**config.mk**
```make
export PLATFORM = asap7
export DESIGN_NAME = exm_issue_ctrl
export DESIGN_NICKNAME = d
export VERILOG_FILES = /design/src/rtl/exm_issue_ctrl.sv
export SDC_FILE = /design/constraint.sdc
export NUM_CORES = 1
export LEC_CHECK = 0
export ABC_AREA = 1
export BUFFER_PORTS_ARGS = -buffer_cell BUFx2_ASAP7_75t_R
export CAP_MARGIN = 20
export CELL_PAD_IN_SITES_DETAIL_PLACEMENT = 1
export CELL_PAD_IN_SITES_GLOBAL_PLACEMENT = 1
export CORE_AREA = 1 1 12.3 12.5
export CORNER = TC
export CTS_CLUSTER_SIZE = 28
export DETAILED_ROUTE_END_ITERATION = 6
export DIE_AREA = 0 0 13.3 13.5
export PLACE_DENSITY_LB_ADDON = 0.1
export SLEW_MARGIN = 10
export SYNTH_ARGS = -nofsm -noshare
export SYNTH_HDL_FRONTEND = slang
export SYNTH_SLANG_ARGS = --single-unit
```
**constraint.sdc**
```tcl
# times in ps, capacitances in fF
create_clock -name clk_i -period 450 [get_ports clk_i]
set_input_delay 90 -clock clk_i [delete_from_list [all_inputs] [get_ports clk_i]]
set_output_delay 90 -clock clk_i [all_outputs]
set_load 2 [all_outputs]
```
**src/rtl/exm_issue_ctrl.sv**
```systemverilog
// exm_issue_ctrl: issue gate between decode and the execute/memory stage (exm).
//
// Tracks the destination registers of in-flight instructions in an in-order
// queue. Issue stalls on read-after-write hazards against that queue and when
// the queue is full. A taken branch (flush_i) clears the queue and holds exm
// input-valid low for DRAIN_CYCLES cycles so exm clears its pipeline registers.
//
// Ports:
//   clk_i, rst_i            clock, synchronous active-high reset
//   issue_*                 instruction offered by decode / accept handshake
//   exm_ready_i/exm_valid_o hand-off into exm (exm_valid_o is zero latency)
//   wb_*                    retirement of the oldest in-flight instruction
//   flush_i                 taken branch from exm
//   squash_o                high while draining after a flush
//   pending_o               queue occupancy
//   err_o                   sticky retirement protocol error
module exm_issue_ctrl #(
    parameter int unsigned DEPTH        = 4,
    parameter int unsigned DRAIN_CYCLES = 1
) (
    input  logic                     clk_i,
    input  logic                     rst_i,
    input  logic                     issue_valid_i,
    output logic                     issue_ready_o,
    input  logic [4:0]               issue_rs1_i,
    input  logic                     issue_rs1_used_i,
    input  logic [4:0]               issue_rs2_i,
    input  logic                     issue_rs2_used_i,
    input  logic                     issue_rd_write_i,
    input  logic [4:0]               issue_rd_i,
    input  logic                     exm_ready_i,
    output logic                     exm_valid_o,
    input  logic                     wb_valid_i,
    input  logic                     wb_write_i,
    input  logic [4:0]               wb_addr_i,
    input  logic                     flush_i,
    output logic                     squash_o,
    output logic [$clog2(DEPTH):0]   pending_o,
    output logic                     err_o
);

    localparam int unsigned PtrW   = $clog2(DEPTH);
    localparam int unsigned CntW   = PtrW + 1;
    localparam int unsigned DrainW = (DRAIN_CYCLES > 1) ? $clog2(DRAIN_CYCLES) : 1;

    typedef enum logic [0:0] {StRun, StFlush} state_e;

    state_e            state_q, state_d;
    logic [DrainW-1:0] drain_q, drain_d;
    logic [PtrW-1:0]   head_q, tail_q;
    logic [CntW-1:0]   count_q;
    logic [DEPTH-1:0]  vld_q;
    logic [DEPTH-1:0]  wr_q;
    logic [4:0]        rd_q [DEPTH];
    logic              err_q;

    logic hazard, full, empty, fire, pop, wb_err;
    logic head_wr;
    logic [4:0] head_rd;

    // Hazard check looks only at registered entries, so an entry retiring
    // this cycle still blocks its consumer until the register file is written.
    always_comb begin
        hazard = 1'b0;
        for (int i = 0; i < DEPTH; i++) begin
            if (vld_q[i] && wr_q[i]) begin
                if (issue_rs1_used_i && (issue_rs1_i != 5'd0) && (rd_q[i] == issue_rs1_i)) begin
                    hazard = 1'b1;
                end
                if (issue_rs2_used_i && (issue_rs2_i != 5'd0) && (rd_q[i] == issue_rs2_i)) begin
                    hazard = 1'b1;
                end
            end
        end
    end

    always_comb begin
        full          = (count_q == CntW'(DEPTH));
        empty         = (count_q == '0);
        head_wr       = wr_q[head_q];
        head_rd       = rd_q[head_q];
        issue_ready_o = !rst_i && (state_q == StRun) && !hazard && !full && exm_ready_i
                        && !flush_i;
        fire          = issue_valid_i && issue_ready_o;
        exm_valid_o   = fire;
        // The queue is always empty in StFlush, so no pop can occur there.
        pop           = wb_valid_i && !empty && (state_q == StRun);
        wb_err        = wb_valid_i && ((state_q == StFlush) || empty
                        || (wb_write_i != head_wr) || (head_wr && (wb_addr_i != head_rd)));
        squash_o      = (state_q == StFlush);
        pending_o     = count_q;
        err_o         = err_q;
    end

    always_comb begin
        state_d = state_q;
        drain_d = drain_q;
        unique case (state_q)
            StRun: begin
                if (flush_i) begin
                    state_d = StFlush;
                    drain_d = DrainW'(DRAIN_CYCLES - 1);
                end
            end
            StFlush: begin
                if (flush_i) begin
                    drain_d = DrainW'(DRAIN_CYCLES - 1);
                end else if (drain_q == '0) begin
                    state_d = StRun;
                end else begin
                    drain_d = drain_q - DrainW'(1);
                end
            end
            default: state_d = StRun;
        endcase
    end

    always_ff @(posedge clk_i) begin
        if (rst_i) begin
            state_q <= StRun;
            drain_q <= '0;
            err_q   <= 1'b0;
        end else begin
            state_q <= state_d;
            drain_q <= drain_d;
            if (wb_err) begin
                err_q <= 1'b1;
            end
        end
    end

    // Pop and push never touch the same slot: that needs head==tail, i.e.
    // empty (no pop) or full (no fire).
    always_ff @(posedge clk_i) begin
        if (rst_i) begin
            head_q  <= '0;
            tail_q  <= '0;
            count_q <= '0;
            vld_q   <= '0;
            wr_q    <= '0;
        end else if (flush_i) begin
            // Any same-cycle retirement was already checked; the queue is dropped.
            head_q  <= '0;
            tail_q  <= '0;
            count_q <= '0;
            vld_q   <= '0;
        end else begin
            if (pop) begin
                vld_q[head_q] <= 1'b0;
                head_q        <= head_q + PtrW'(1);
            end
            if (fire) begin
                vld_q[tail_q] <= 1'b1;
                wr_q[tail_q]  <= issue_rd_write_i && (issue_rd_i != 5'd0);
                tail_q        <= tail_q + PtrW'(1);
            end
            count_q <= count_q + CntW'(fire) - CntW'(pop);
        end
    end

    always_ff @(posedge clk_i) begin
        if (fire) begin
            rd_q[tail_q] <= issue_rd_i;
        end
    end

endmodule

```
## Word-level counts from Yosys, hierarchy flattened

Memories as Yosys holds them, arrays and structs flattened. A register that Yosys moved wholly into a read port is not among the register bits.
Cells that the tools add are included.

| word-level totals | value |
|---|---|
| flip-flop bits (word level) | 18 |
| memories kept | 1 |
| word-level logic and storage cells | 111 |
| bits in writable memories | 20 |
| output and inout port bits | 7 |

Memories:

| name | depth | width | read ports | clocked after Yosys merged registers in | wr ports | RTL line | source |
|---|---|---|---|---|---|---|---|
| rd_q | 4 | 5 | 5 | 1 | 1 | 54 | `logic [4:0] rd_q [DEPTH];` |

| cells by class | value |
|---|---|
| muxes and demuxes | 35 |
| equal/unequal tests | 12 |
| bitwise logic cells | 5 |
| add/subtract/negate cells | 5 |
| reductions and logical operators | 41 |
| magnitude comparators | 4 |

Operator list:

| cell | count |
|---|---|
| $eq 5x5->1 | 8 |
| $logic_and 1x1->1 | 27 |
| $mux 1 | 23 |
| $mux 4 | 4 |
| $reduce_bool 5->1 | 3 |
| $lt 2x3->1 const B | 2 |
| $logic_not 1->1 | 5 |
| $ne 5x5->1 | 1 |
| $add 2x1->2 const B | 2 |
| $and 4x4->4 | 1 |
| $bwmux 4 | 1 |
| $demux 1 s2 | 2 |
| $ge 2x1->1 const B | 2 |
| $mux 2 | 2 |
| $not 4->4 | 1 |
| $or 4x4->4 | 1 |
| $pmux 1 s2 | 2 |
| $add 3x1->3 | 1 |
| $eq 3x3->1 const B | 1 |
| $logic_not 3->1 | 1 |
| $logic_or 1x1->1 | 3 |
| $sub 3x1->3 | 1 |
| $bmux 1 s2 | 1 |
| $ne 2x2->1 const B | 1 |
| 5 further kinds | 6 |

## Longest topological paths before layout

Gate-level depths: netlist of the first run.

| depth | value |
|---|---|
| word-level depth | 23 |
| gate-level depth with buffers | 16 |
| depth with buffers taken out | 15 |

## Least setup slack after synthesis of the first run

OpenSTA, ideal clock, no wires.

| path | value |
|---|---|
| path kind | input to register |
| from | input port issue_rs2_i[3] |
| to | register count_q[2] (netlist: pending_o[2]) |
| arrival | 385.9 ps |
| stages | 15 |
| path slack | 44.7 ps |
| cells stage by stage | BUFx6f -> NOR2x2 -> NAND2x1 -> OAI21x1 -> INVx1 -> AND3x1 -> OAI21x1 -> NAND2x2 -> INVx1 -> NAND3x2 -> NOR2x2 -> FAx1 -> XOR2x2 -> AOI21x1 -> OA21x2 |

| between the ends | value |
|---|---|
| cells in the longest elaborated chain, start to end | 22 |

Ends and longest elaborated chain:

| element | RTL line | source |
|---|---|---|
| start: declaration | 27 | `input logic [4:0] issue_rs2_i,` |
| $reduce_bool 5->1 | 70 | `if (issue_rs2_used_i && (issue_rs2_i != 5'd0) && (rd_q[i] == issue_rs2_i)) begin` |
| $logic_and 1x1->1 (2 in series) | 70 |  |
| $mux 1 | 70 |  |
| $mux 1 | 66 | `if (vld_q[i] && wr_q[i]) begin` |
| $mux 1 | 67 | `if (issue_rs1_used_i && (issue_rs1_i != 5'd0) && (rd_q[i] == issue_rs1_i)) begin` |
| $mux 1 | 70 |  |
| $mux 1 | 66 |  |
| $mux 1 | 67 |  |
| [3 not listed] | n/a |  |
| $mux 1 | 70 |  |
| $mux 1 (*) | 66 |  |
| $logic_not 1->1 (*) | 82 | `issue_ready_o = !rst_i && (state_q == StRun) && !hazard && !full && exm_ready_i` |
| $logic_and 1x1->1 (*) (3 in series) | 82 |  |
| $logic_and 1x1->1 (*) | 83 | `&& !flush_i;` |
| $logic_and 1x1->1 (*) | 84 | `fire = issue_valid_i && issue_ready_o;` |
| $add 3x1->3 (*) | 157 | `count_q <= count_q + CntW'(fire) - CntW'(pop);` |
| $sub 3x1->3 (*) | 157 |  |
| end signal: assignment | 157 |  |
| end: declaration | 51 | `logic [CntW-1:0] count_q;` |

Mark *: on every way between the ends. The rest lies on a longest branch, timed or not.
A chain may end at the register's enable or synchronous reset.

==> results of run 1 <==
==> Yosys cell counts (all sizes together) <==
master / n / share of area
AOI21: 13 / 0.033
NOR2: 29 / 0.059
AO21: 39 / 0.074
AO22: 1 / 0.0029
BUF: 25 / 0.064
AND3: 4 / 0.0076
XOR2: 42 / 0.15
XNOR2: 4 / 0.014
OR4: 1 / 0.0022
INV: 29 / 0.028
OA21: 11 / 0.024
NAND2: 46 / 0.092
OAI21: 15 / 0.038
AND2: 5 / 0.0095
FA: 1 / 0.0045
NOR3: 9 / 0.034
DFFHQN: 39 / 0.25
NAND3: 32 / 0.11
AND4: 1 / 0.0022
==> stage by stage <==
stage          total power (uW)   util  setup WS (ps)  instance area [um^2]  instances
5_1_grt                     287  0.389           33.6                  49.5        452
2_1_floorplan               185      -           44.7                  45.9        346
6_report                    278  0.389           46.5                  49.5        452
4_1_cts                     281  0.389           44.2                  49.5        452
3_5_place_dp                194  0.379           28.6                  48.3        444
3_3_place_gp                194  0.379           31.7                  48.3        444
==> area by class of cell <==
type                    instances  area [um^2]
multi-input cells             253         30.3
well taps                      84         2.45
flip-flops and latches         39         11.4
fillers                       791         77.8
clock buffers                   8         1.22
inverters                      29         1.28
repair buffers                 39         2.95
==> state kept, by name, indices dropped and copies added, names as in the netlist, named ones only <==
register	cells
rd_q	20
vld_q	4
wr_q	4
pending_o	3
head_q	2
tail_q	2
err_o	1
squash_o	1
==> where the power goes <==
group / internal [uW] / total, uW / switching, uW
clock network: 53.6 / 89.4 / 35.8
registers: 109 / 118 / 8.20
logic: 38.6 / 71.1 / 32.4
total: 202 / 278 / 76.4
==> logic make-up (layout without fill, tap and decap cells) <==
| logic type | count (synthesis) | in the layout | share of synthesized area |
|---|---|---|---|
| AOI/OAI and AO/OA | 79 | 79 | 0.173 |
| xor gates and xnor gates | 46 | 46 | 0.161 |
| adders and majority gates | 1 | 1 | 0.00445 |
| buffers and inverters | 54 | 76 | 0.0919 |
| DFF | 39 | 39 | 0.248 |
| and+or+nand+nor | 127 | 127 | 0.321 |
==> layer usage <==
layer	vias up	track usage	part of all wire
M5	0	0.0158	0.023
M6	0	0	0
M4	23	0.0159	0.032
M2	1535	0.167	0.48
M1	1149	-	-
M3	69	0.127	0.46
M7	-	0	0
==> cells in the final DEF, fill, tap and decap left out, types with 2 or more instances in the layout <==
master     n
AND3x1     4
BUFx4      5
NAND3x1   31
AND2x2     5
AO21x1    39
XNOR2x2    4
DFFHQNx1  39
BUFx2     37
NOR2x1    26
AOI21x1   13
NOR3x1     8
NAND2x1   43
BUFx3      2
NOR2x2     3
XOR2x2    41
OA21x2    11
OAI21x1   15
NAND2x2    3
INVx1     28
==> path summary, 6_finish.rpt <==
path                    from           end  slack, ps  cells past startpoint
setup / recovery  rd_q[2][0]   exm_valid_o         46                      7
hold / removal       flush_i      squash_o         48                      3
setup reg to reg  rd_q[2][0]  pending_o[2]         81                     12
hold reg to reg        err_o         err_o         53                      1
==> worst max-delay path: stages, from the launching register on <==
cell	delay (ps)
DFFHQNx1	75
XOR2x2	42
AND3x1	25
AND3x1	26
OAI21x1	15
NAND2x2	21
NOR3x2	22
BUFx2	27
==> flow_summary.toml, run 1 <==
[outcome]
run_status = "completed"

[yosys]
synth-seq-cells = 39
avgSynthCellArea_um2 = 0.133
syn_inst = 346
ys.warnings.count = 1
ys_seq_area_frac = 0.248
synth_area_um2 = 45.9
synthesis.nets = 377
ys_types = 28

[floorplanning]
dieArea_um2 = 180
rows = 42
start_util = 0.360
die_h_um = 13.5
ioPinCount = 37
placeableCoreArea_um2 = 127
die_w_um = 13.3

[place]
gp_congestion = 0.549
hpwl_um = 759
io_buffer_count = 36

[clocking]
worst_skew_pair.late_latency_ps = 59
hold_buffers = 0
post-cts-setup-buffers = 0
cts_tree = "built"
cts_buffers = 5
path_clk_slew_ps = 27
clockBufferDepth = 2
clkSinkCount = 39
htreeDepth = 2
cts_root_buf = "BUFx4"
ctsResizeCount = 0

[setup_path]
startpoint_type = "flip-flop"
cp.arrival_ps = 314
path_max_fanout = 4
cp.required_ps = 360
path_class = "reg2out"
critPathCaptureType = "primary output"

[sta]
finalCritPeriodShare = 0.897
worst_pin_slew_ps = 135
fin_skew_ps = 5.64
holdWs_ps = 47.5
slew_headroom = 0.578
period_needed_ps = 404
max_freq_mhz = 2480
fin_setup_tns_ps = 0
setup_viol = 0
rsz0062_at_grt = "no"
finalHoldViolCount = 0
drv_slew = 0

[routing]
wl_m4_um = 30
drt-m2-wl_um = 448
drc = 0
drt_first_pass_iters = 3
wl_per_cell_um = 2.07
totalWireLength_um = 937
via_per_inst = 6.14
m3_length_um = 435
first_iter_violations = 44
ant_nets = 0
vias = 2776

[global_route]
grt_pass1_vias = 2700
grt_remaining_overflow = 0
grt_usage = 0.0669
grt_pass1_wl_mm = 1.47
grt_start_max_net_pins = 34

[final_layout]
n_antenna_cell = 0
syn2layout_area_growth_pct = 8.04
drive_gt1_frac = 0.318
nets = 398

[job]
drv_cap = 0

[power]
ir_drop_mv = 2.17
leakagePower_uw = 0.0397
powerDensity_mw_per_mm2 = 5620

[worst_hold_path]
min_path_type = "in2reg"
Note: power is estimated with default switching activity, not from simulation.
==> run 2, diff against run 1 <==
- clock period: 450 -> 490 ps (I/O delays scaled with it)
==> run 2 against run 1 <==
- sequential power fell by 8%
- via count is 1.3% lower
- critical endpoint unchanged
- global-route usage shrank 0.081 points
- critical path depth unchanged
- die area did not move
- clock skew fell by 2.2 ps
- cell count down 0.22%
- wire length decreased by 1.7%
- register-to-register slack improved by 23 ps
- sequential share of layout area is 0.21 points higher
==> flow_summary.toml, run 2 (same netlist as run 1, synthesis figures left out) <==
[outcome]
run_status = "completed"

[routing]
drc = 0
via_per_inst = 6.07
totalWireLength_um = 921
first_iter_violations = 63
drt_first_pass_iters = 4
m3_length_um = 438
vias = 2739
wl_m4_um = 35
ant_nets = 0
wl_per_cell_um = 2.04
drt-m2-wl_um = 426

[sta]
setup_viol = 0
drv_slew = 0
worst_pin_slew_ps = 136
slew_headroom = 0.575
rsz0062_at_grt = "no"
fin_setup_tns_ps = 0
finalHoldViolCount = 0
fin_skew_ps = 3.47
finalCritPeriodShare = 0.830
period_needed_ps = 407
max_freq_mhz = 2460

[power]
leakagePower_uw = 0.0389
powerDensity_mw_per_mm2 = 4770
ir_drop_mv = 1.75

[floorplanning]
die_h_um = 13.5
placeableCoreArea_um2 = 127
rows = 42
die_w_um = 13.3
start_util = 0.360
dieArea_um2 = 180
ioPinCount = 37

[final_layout]
drive_gt1_frac = 0.316
final_cell_mix = "NAND2x1, XOR2x2, AO21x1, DFFHQNx1, BUFx2"
design_area_um2 = 49.1
final_common_cell = "NAND2x1"
nets = 397
syn2layout_area_growth_pct = 7.06
n_antenna_cell = 0
largest_reg_flops = 20
regMostFlops = "rd_q"
reg.largest.list = "rd_q x20, vld_q x4, wr_q x4"

[clocking]
ctsResizeCount = 0
hold_buffers = 0
cts_buffers = 5
clockBufferDepth = 2
path_clk_slew_ps = 23
clkSinkCount = 39
htreeDepth = 2
post-cts-setup-buffers = 0
cts_tree = "built"
cts_root_buf = "BUFx4"
worst_skew_pair.late_latency_ps = 56

[setup_path]
cp.arrival_ps = 309
path_max_fanout = 4
startpoint = "rd_q[0][0]"
path_class = "reg2out"
critPathCaptureType = "primary output"
cp.required_ps = 392
r2r-start = "rd_q[2][4]"
startpoint_type = "flip-flop"

[worst_hold_path]
min_path_type = "reg2reg"
holdCritStartpoint = "err_o"

[global_route]
grt_remaining_overflow = 0
grt_start_max_net_pins = 32
grt_pass1_vias = 2755
grt_usage = 0.0661
grt_pass1_wl_mm = 1.45

[place]
io_buffer_count = 36
placement.cell_area_um2 = 48.2
hpwl_um = 754
gp_congestion = 0.559

[job]
drv_cap = 0
## run 2: changes by cell type in the layout (fill, tap and decap cells not counted), sizes merged
| cell | delta |
|---|---|
| BUF | -1 |
## run 2: final cells by class
cell class                      instances  area (um^2)
Fill cell                             785         78.3
Multi-Input combinational cell        253         30.3
Sequential cell                        39         11.4
Timing Repair Buffer                   38         2.86
Tap cell                               84         2.45
Inverter                               29         1.28
Clock buffer                            8        0.860
## run 2: metrics by stage
step | hold slack (ps) | setup WS [ps] | std cells | power (uW) | utilization
floorplan | 51.8 | 76.7 | 346 | 170 | -
global placement | 53.0 | 45.2 | 443 | 178 | 0.379
detailed placement | 53.8 | 42.3 | 443 | 178 | 0.379
CTS | 53.8 | 80.2 | 451 | 237 | 0.385
global route | 54.9 | 69.5 | 451 | 243 | 0.385
finish | 53.2 | 83.2 | 451 | 234 | 0.385
## run 2: power by group
part / internal [uW] / leakage (uW) / switching [uW]
clock network: 31.0 / 0.00104 / 29.9
logic: 35.4 / 0.0293 / 29.7
registers: 101 / 0.00853 / 7.60
## run 2: metal layers
metal  vias up  part of all wire  track usage
M3          67              0.48        0.131
M2        1499              0.46        0.160
M1        1147                 -            -
M6           0                 0            0
M5           0             0.023       0.0149
M7           -                 0            0
M4          26             0.038       0.0152
## run 2: path summary, 6_finish.rpt
check                               endpoint  slack [ps]  cells after the start
worst min register to register         err_o          53                      1
worst max register to register  pending_o[2]         104                     12
worst min-delay path                   err_o          53                      1
worst max-delay path             exm_valid_o          83                      7
## run 2: worst max-delay path, cell delays in order (launching register included)
cell      delay (ps)
DFFHQNx1          74
XOR2x2            44
NAND2x1           11
NOR3x1            20
OAI21x1           18
NAND3x1           34
NOR3x2            24
BUFx2             27
==> run 3, diff against run 2 <==
- ABC_AREA: 1 -> 0
- CORE_AREA: 1 1 12.3 12.5 -> 1 1 11.7 11.9
- DIE_AREA: 0 0 13.3 13.5 -> 0 0 12.7 12.9
- clock period: 490 -> 360 ps (I/O delays scaled with it)
==> run 3 against run 2 <==
- the flow now finishes with violations (setup timing)
- combinational power increased by 46%
- clock skew up 0.68 ps
- non-clock buffer count up 46
- flip-flop and latch count stayed put
- sequential power increased by 34%
- cell area increased by 3.8%
- utilization increased by 5.8 points
- power up 46%
- first-iteration DRC count shrank 22%
- synthesized cell count decreased by 9.5%
- die area is 8.8% lower
==> flow_summary.toml, run 3 <==
[final_layout]
final_cell_mix = "BUFx3, DFFHQNx1, INVx1"
final_common_cell = "BUFx3"
largest_reg_flops = 20
instances_no_fill = 474
reg.largest.list = "rd_q x20, vld_q x4, wr_q x4"
nets = 424
n_antenna_cell = 0
seq_area_um2 = 11.4
post-route-util = 0.444
multi_input_area_um2 = 27.4
nFillCells = 754
syn2layout_area_growth_pct = 23.0
drive_gt1_frac = 0.546
regMostFlops = "rd_q"

[yosys]
ys.warnings.count = 1
synthFlopType = "DFFHQNx1"
ys_seq_area_frac = 0.274
synth_commonest_cells = "DFFHQNx1, INVx1, OA21x2"
ys_types = 40
yosys.area.top_type = "DFFHQNx1"
synth_area_um2 = 41.4
synth-seq-cells = 39
synthesis.nets = 344
async_reset_ff_frac = 0
synth_top_area_frac = 0.274
avgSynthCellArea_um2 = 0.132
syn_inst = 313
synthTopCellsByArea = "DFFHQNx1, XOR2x2, OA21x2"
synth_most_common_cell = "DFFHQNx1"

[sta]
worst_pin_slew_ps = 78.9
fin_setup_tns_ps = -122
setup_viol = 3
finalCritPeriodShare = 1.14
rsz0062_at_grt = "yes"
fin_skew_ps = 4.14
layout_setup_ws_ps = -51.1
drv_slew = 0
period_needed_ps = 411
slew_headroom = 0.753
max_freq_mhz = 2430
finalHoldViolCount = 0

[power]
powerDensity_mw_per_mm2 = 6730
p_comb_frac = 0.277
clkPwrFrac = 0.301
leakagePower_uw = 0.0484
sw_frac_of_total = 0.274
p_sw_uw = 93.9
p_int_uw = 249
ir_drop_mv = 3.04
pwr-share-seq = 0.421

[clocking]
htreeDepth = 2
cts_root_buf = "BUFx4"
clkSinkCount = 39
cts_buffers = 5
hold_buffers = 0
worst_skew_pair.late_latency_ps = 58
path_clk_slew_ps = 26
cts_tree = "built"
clockBufferDepth = 2

[setup_path]
cp.arrival_ps = 339
critPathCaptureType = "primary output"
reg2reg_slack_ps = -21
cp_num_buf_inv = 2
cp_common_cell = "OR4x1"
path_max_fanout = 3
path_class = "reg2out"
cp.required_ps = 288
crit_path_cell_trace = "XNOR2x2 -> OR4x1 -> OR4x1 -> OA21x2 -> AND3x2 -> BUFx3 -> BUFx2"
startpoint_type = "flip-flop"
slowest_delay_ps = 71
cp_slowest_cell = "DFFHQNx1"
critical-path-top-delay-family = "simple AND/OR/NAND/NOR gates"

[global_route]
grt_start_max_net_pins = 21
grt_pass1_vias = 3019
grt_remaining_overflow = 0
grt_pass1_wl_mm = 1.60
grt_usage = 0.0789

[place]
gp_congestion = 0.546
post-place-ws_ps = -56.8
io_buffer_count = 36
hpwl_um = 867
dpl.cell_count = 465

[floorplanning]
placeableCoreArea_um2 = 115
rows = 40
dieArea_um2 = 164
ioPinCount = 37
die_w_um = 12.7
die_h_um = 12.9
start_util = 0.361

[routing]
wl_per_cell_um = 2.18
vias = 3159
totalWireLength_mm = 1.03
ant_nets = 0
drt_first_pass_iters = 3
first_iter_violations = 49
drc = 0
via_per_inst = 6.66

[outcome]
run_status = "finished, violations left"
violations = "setup timing"

[job]
drv_cap = 0

[worst_hold_path]
min_path_type = "in2reg"
[run 3: changes by cell type in the layout (fill, tap and decap cells not counted), sizes merged, moves of 15 or more]
cell   previous run  this run
NAND2            46        20
OR4               1        20
BUF              46        90
NOR2             29        10
NAND3            32         0
XNOR2             4        19
AO21             39        13
OA21             11        27
XOR2             42        25
[run 3: final timing paths]
path / start / end / depth (start not counted)
max: rd_q[0][1] / exm_valid_o / 7
min: flush_i / squash_o / 2
max reg2reg: rd_q[0][1] / pending_o[2] / 10
min reg2reg: err_o / err_o / 1
[run 3: what timing repair did]
action / in CTS / in global routing
endpoints found under the setup margin: 3 / 3
setup buffers: 1 / 0
resized for setup: 4 / 0
hold endpoints to repair: 0 / 0
pin swaps: 1 / 2
[run 3: power by group through the flow]
stage | combinational, uW | sequential, uW | clock, uW
after floorplan | 61.9 | 150 | 0
after global placement | 94.4 | 150 | 0
after detailed placement | 95.1 | 150 | 0
after CTS | 95.5 | 145 | 104
after global routing | 99.5 | 145 | 108
final | 95.1 | 145 | 103
[run 3: final cells by class]
class / count / share of cell area
clock inverter: 2 / 0.00286
tap: 80 / 0.0458
clock buffer: 6 / 0.0186
inverter: 38 / 0.0326
sequential: 39 / 0.223
multi-input combinational: 225 / 0.537
timing repair buffer: 84 / 0.140
[run 3: per-stage QoR]
step	area (um^2)	total power [uW]	hold WS, ps
3_3_place_gp	49.7	245	53.3
2_1_floorplan	41.5	212	51.7
5_1_grt	51.0	353	31.1
6_report	51.0	343	32.8
3_5_place_dp	49.7	245	54.4
4_1_cts	51.0	344	33.1
[run 3: layer usage]
layer  wire, um  track usage  vias to the layer above  share of wire
M1            -            -                     1255              -
M2          475        0.204                     1731           0.46
M3          466        0.147                      143           0.45
M4           69       0.0180                       30          0.067
M5           22       0.0154                        0          0.021
M6            0            0                        0              0
M7            0            0                        -              0
[run 3: cells by family after synthesis]
logic type,share of synthesized area
xor+xnor,0.171
compound gates,0.238
buf+inv,0.0654
simple gates,0.246
fa+ha+maj,0.00493
flops,0.274
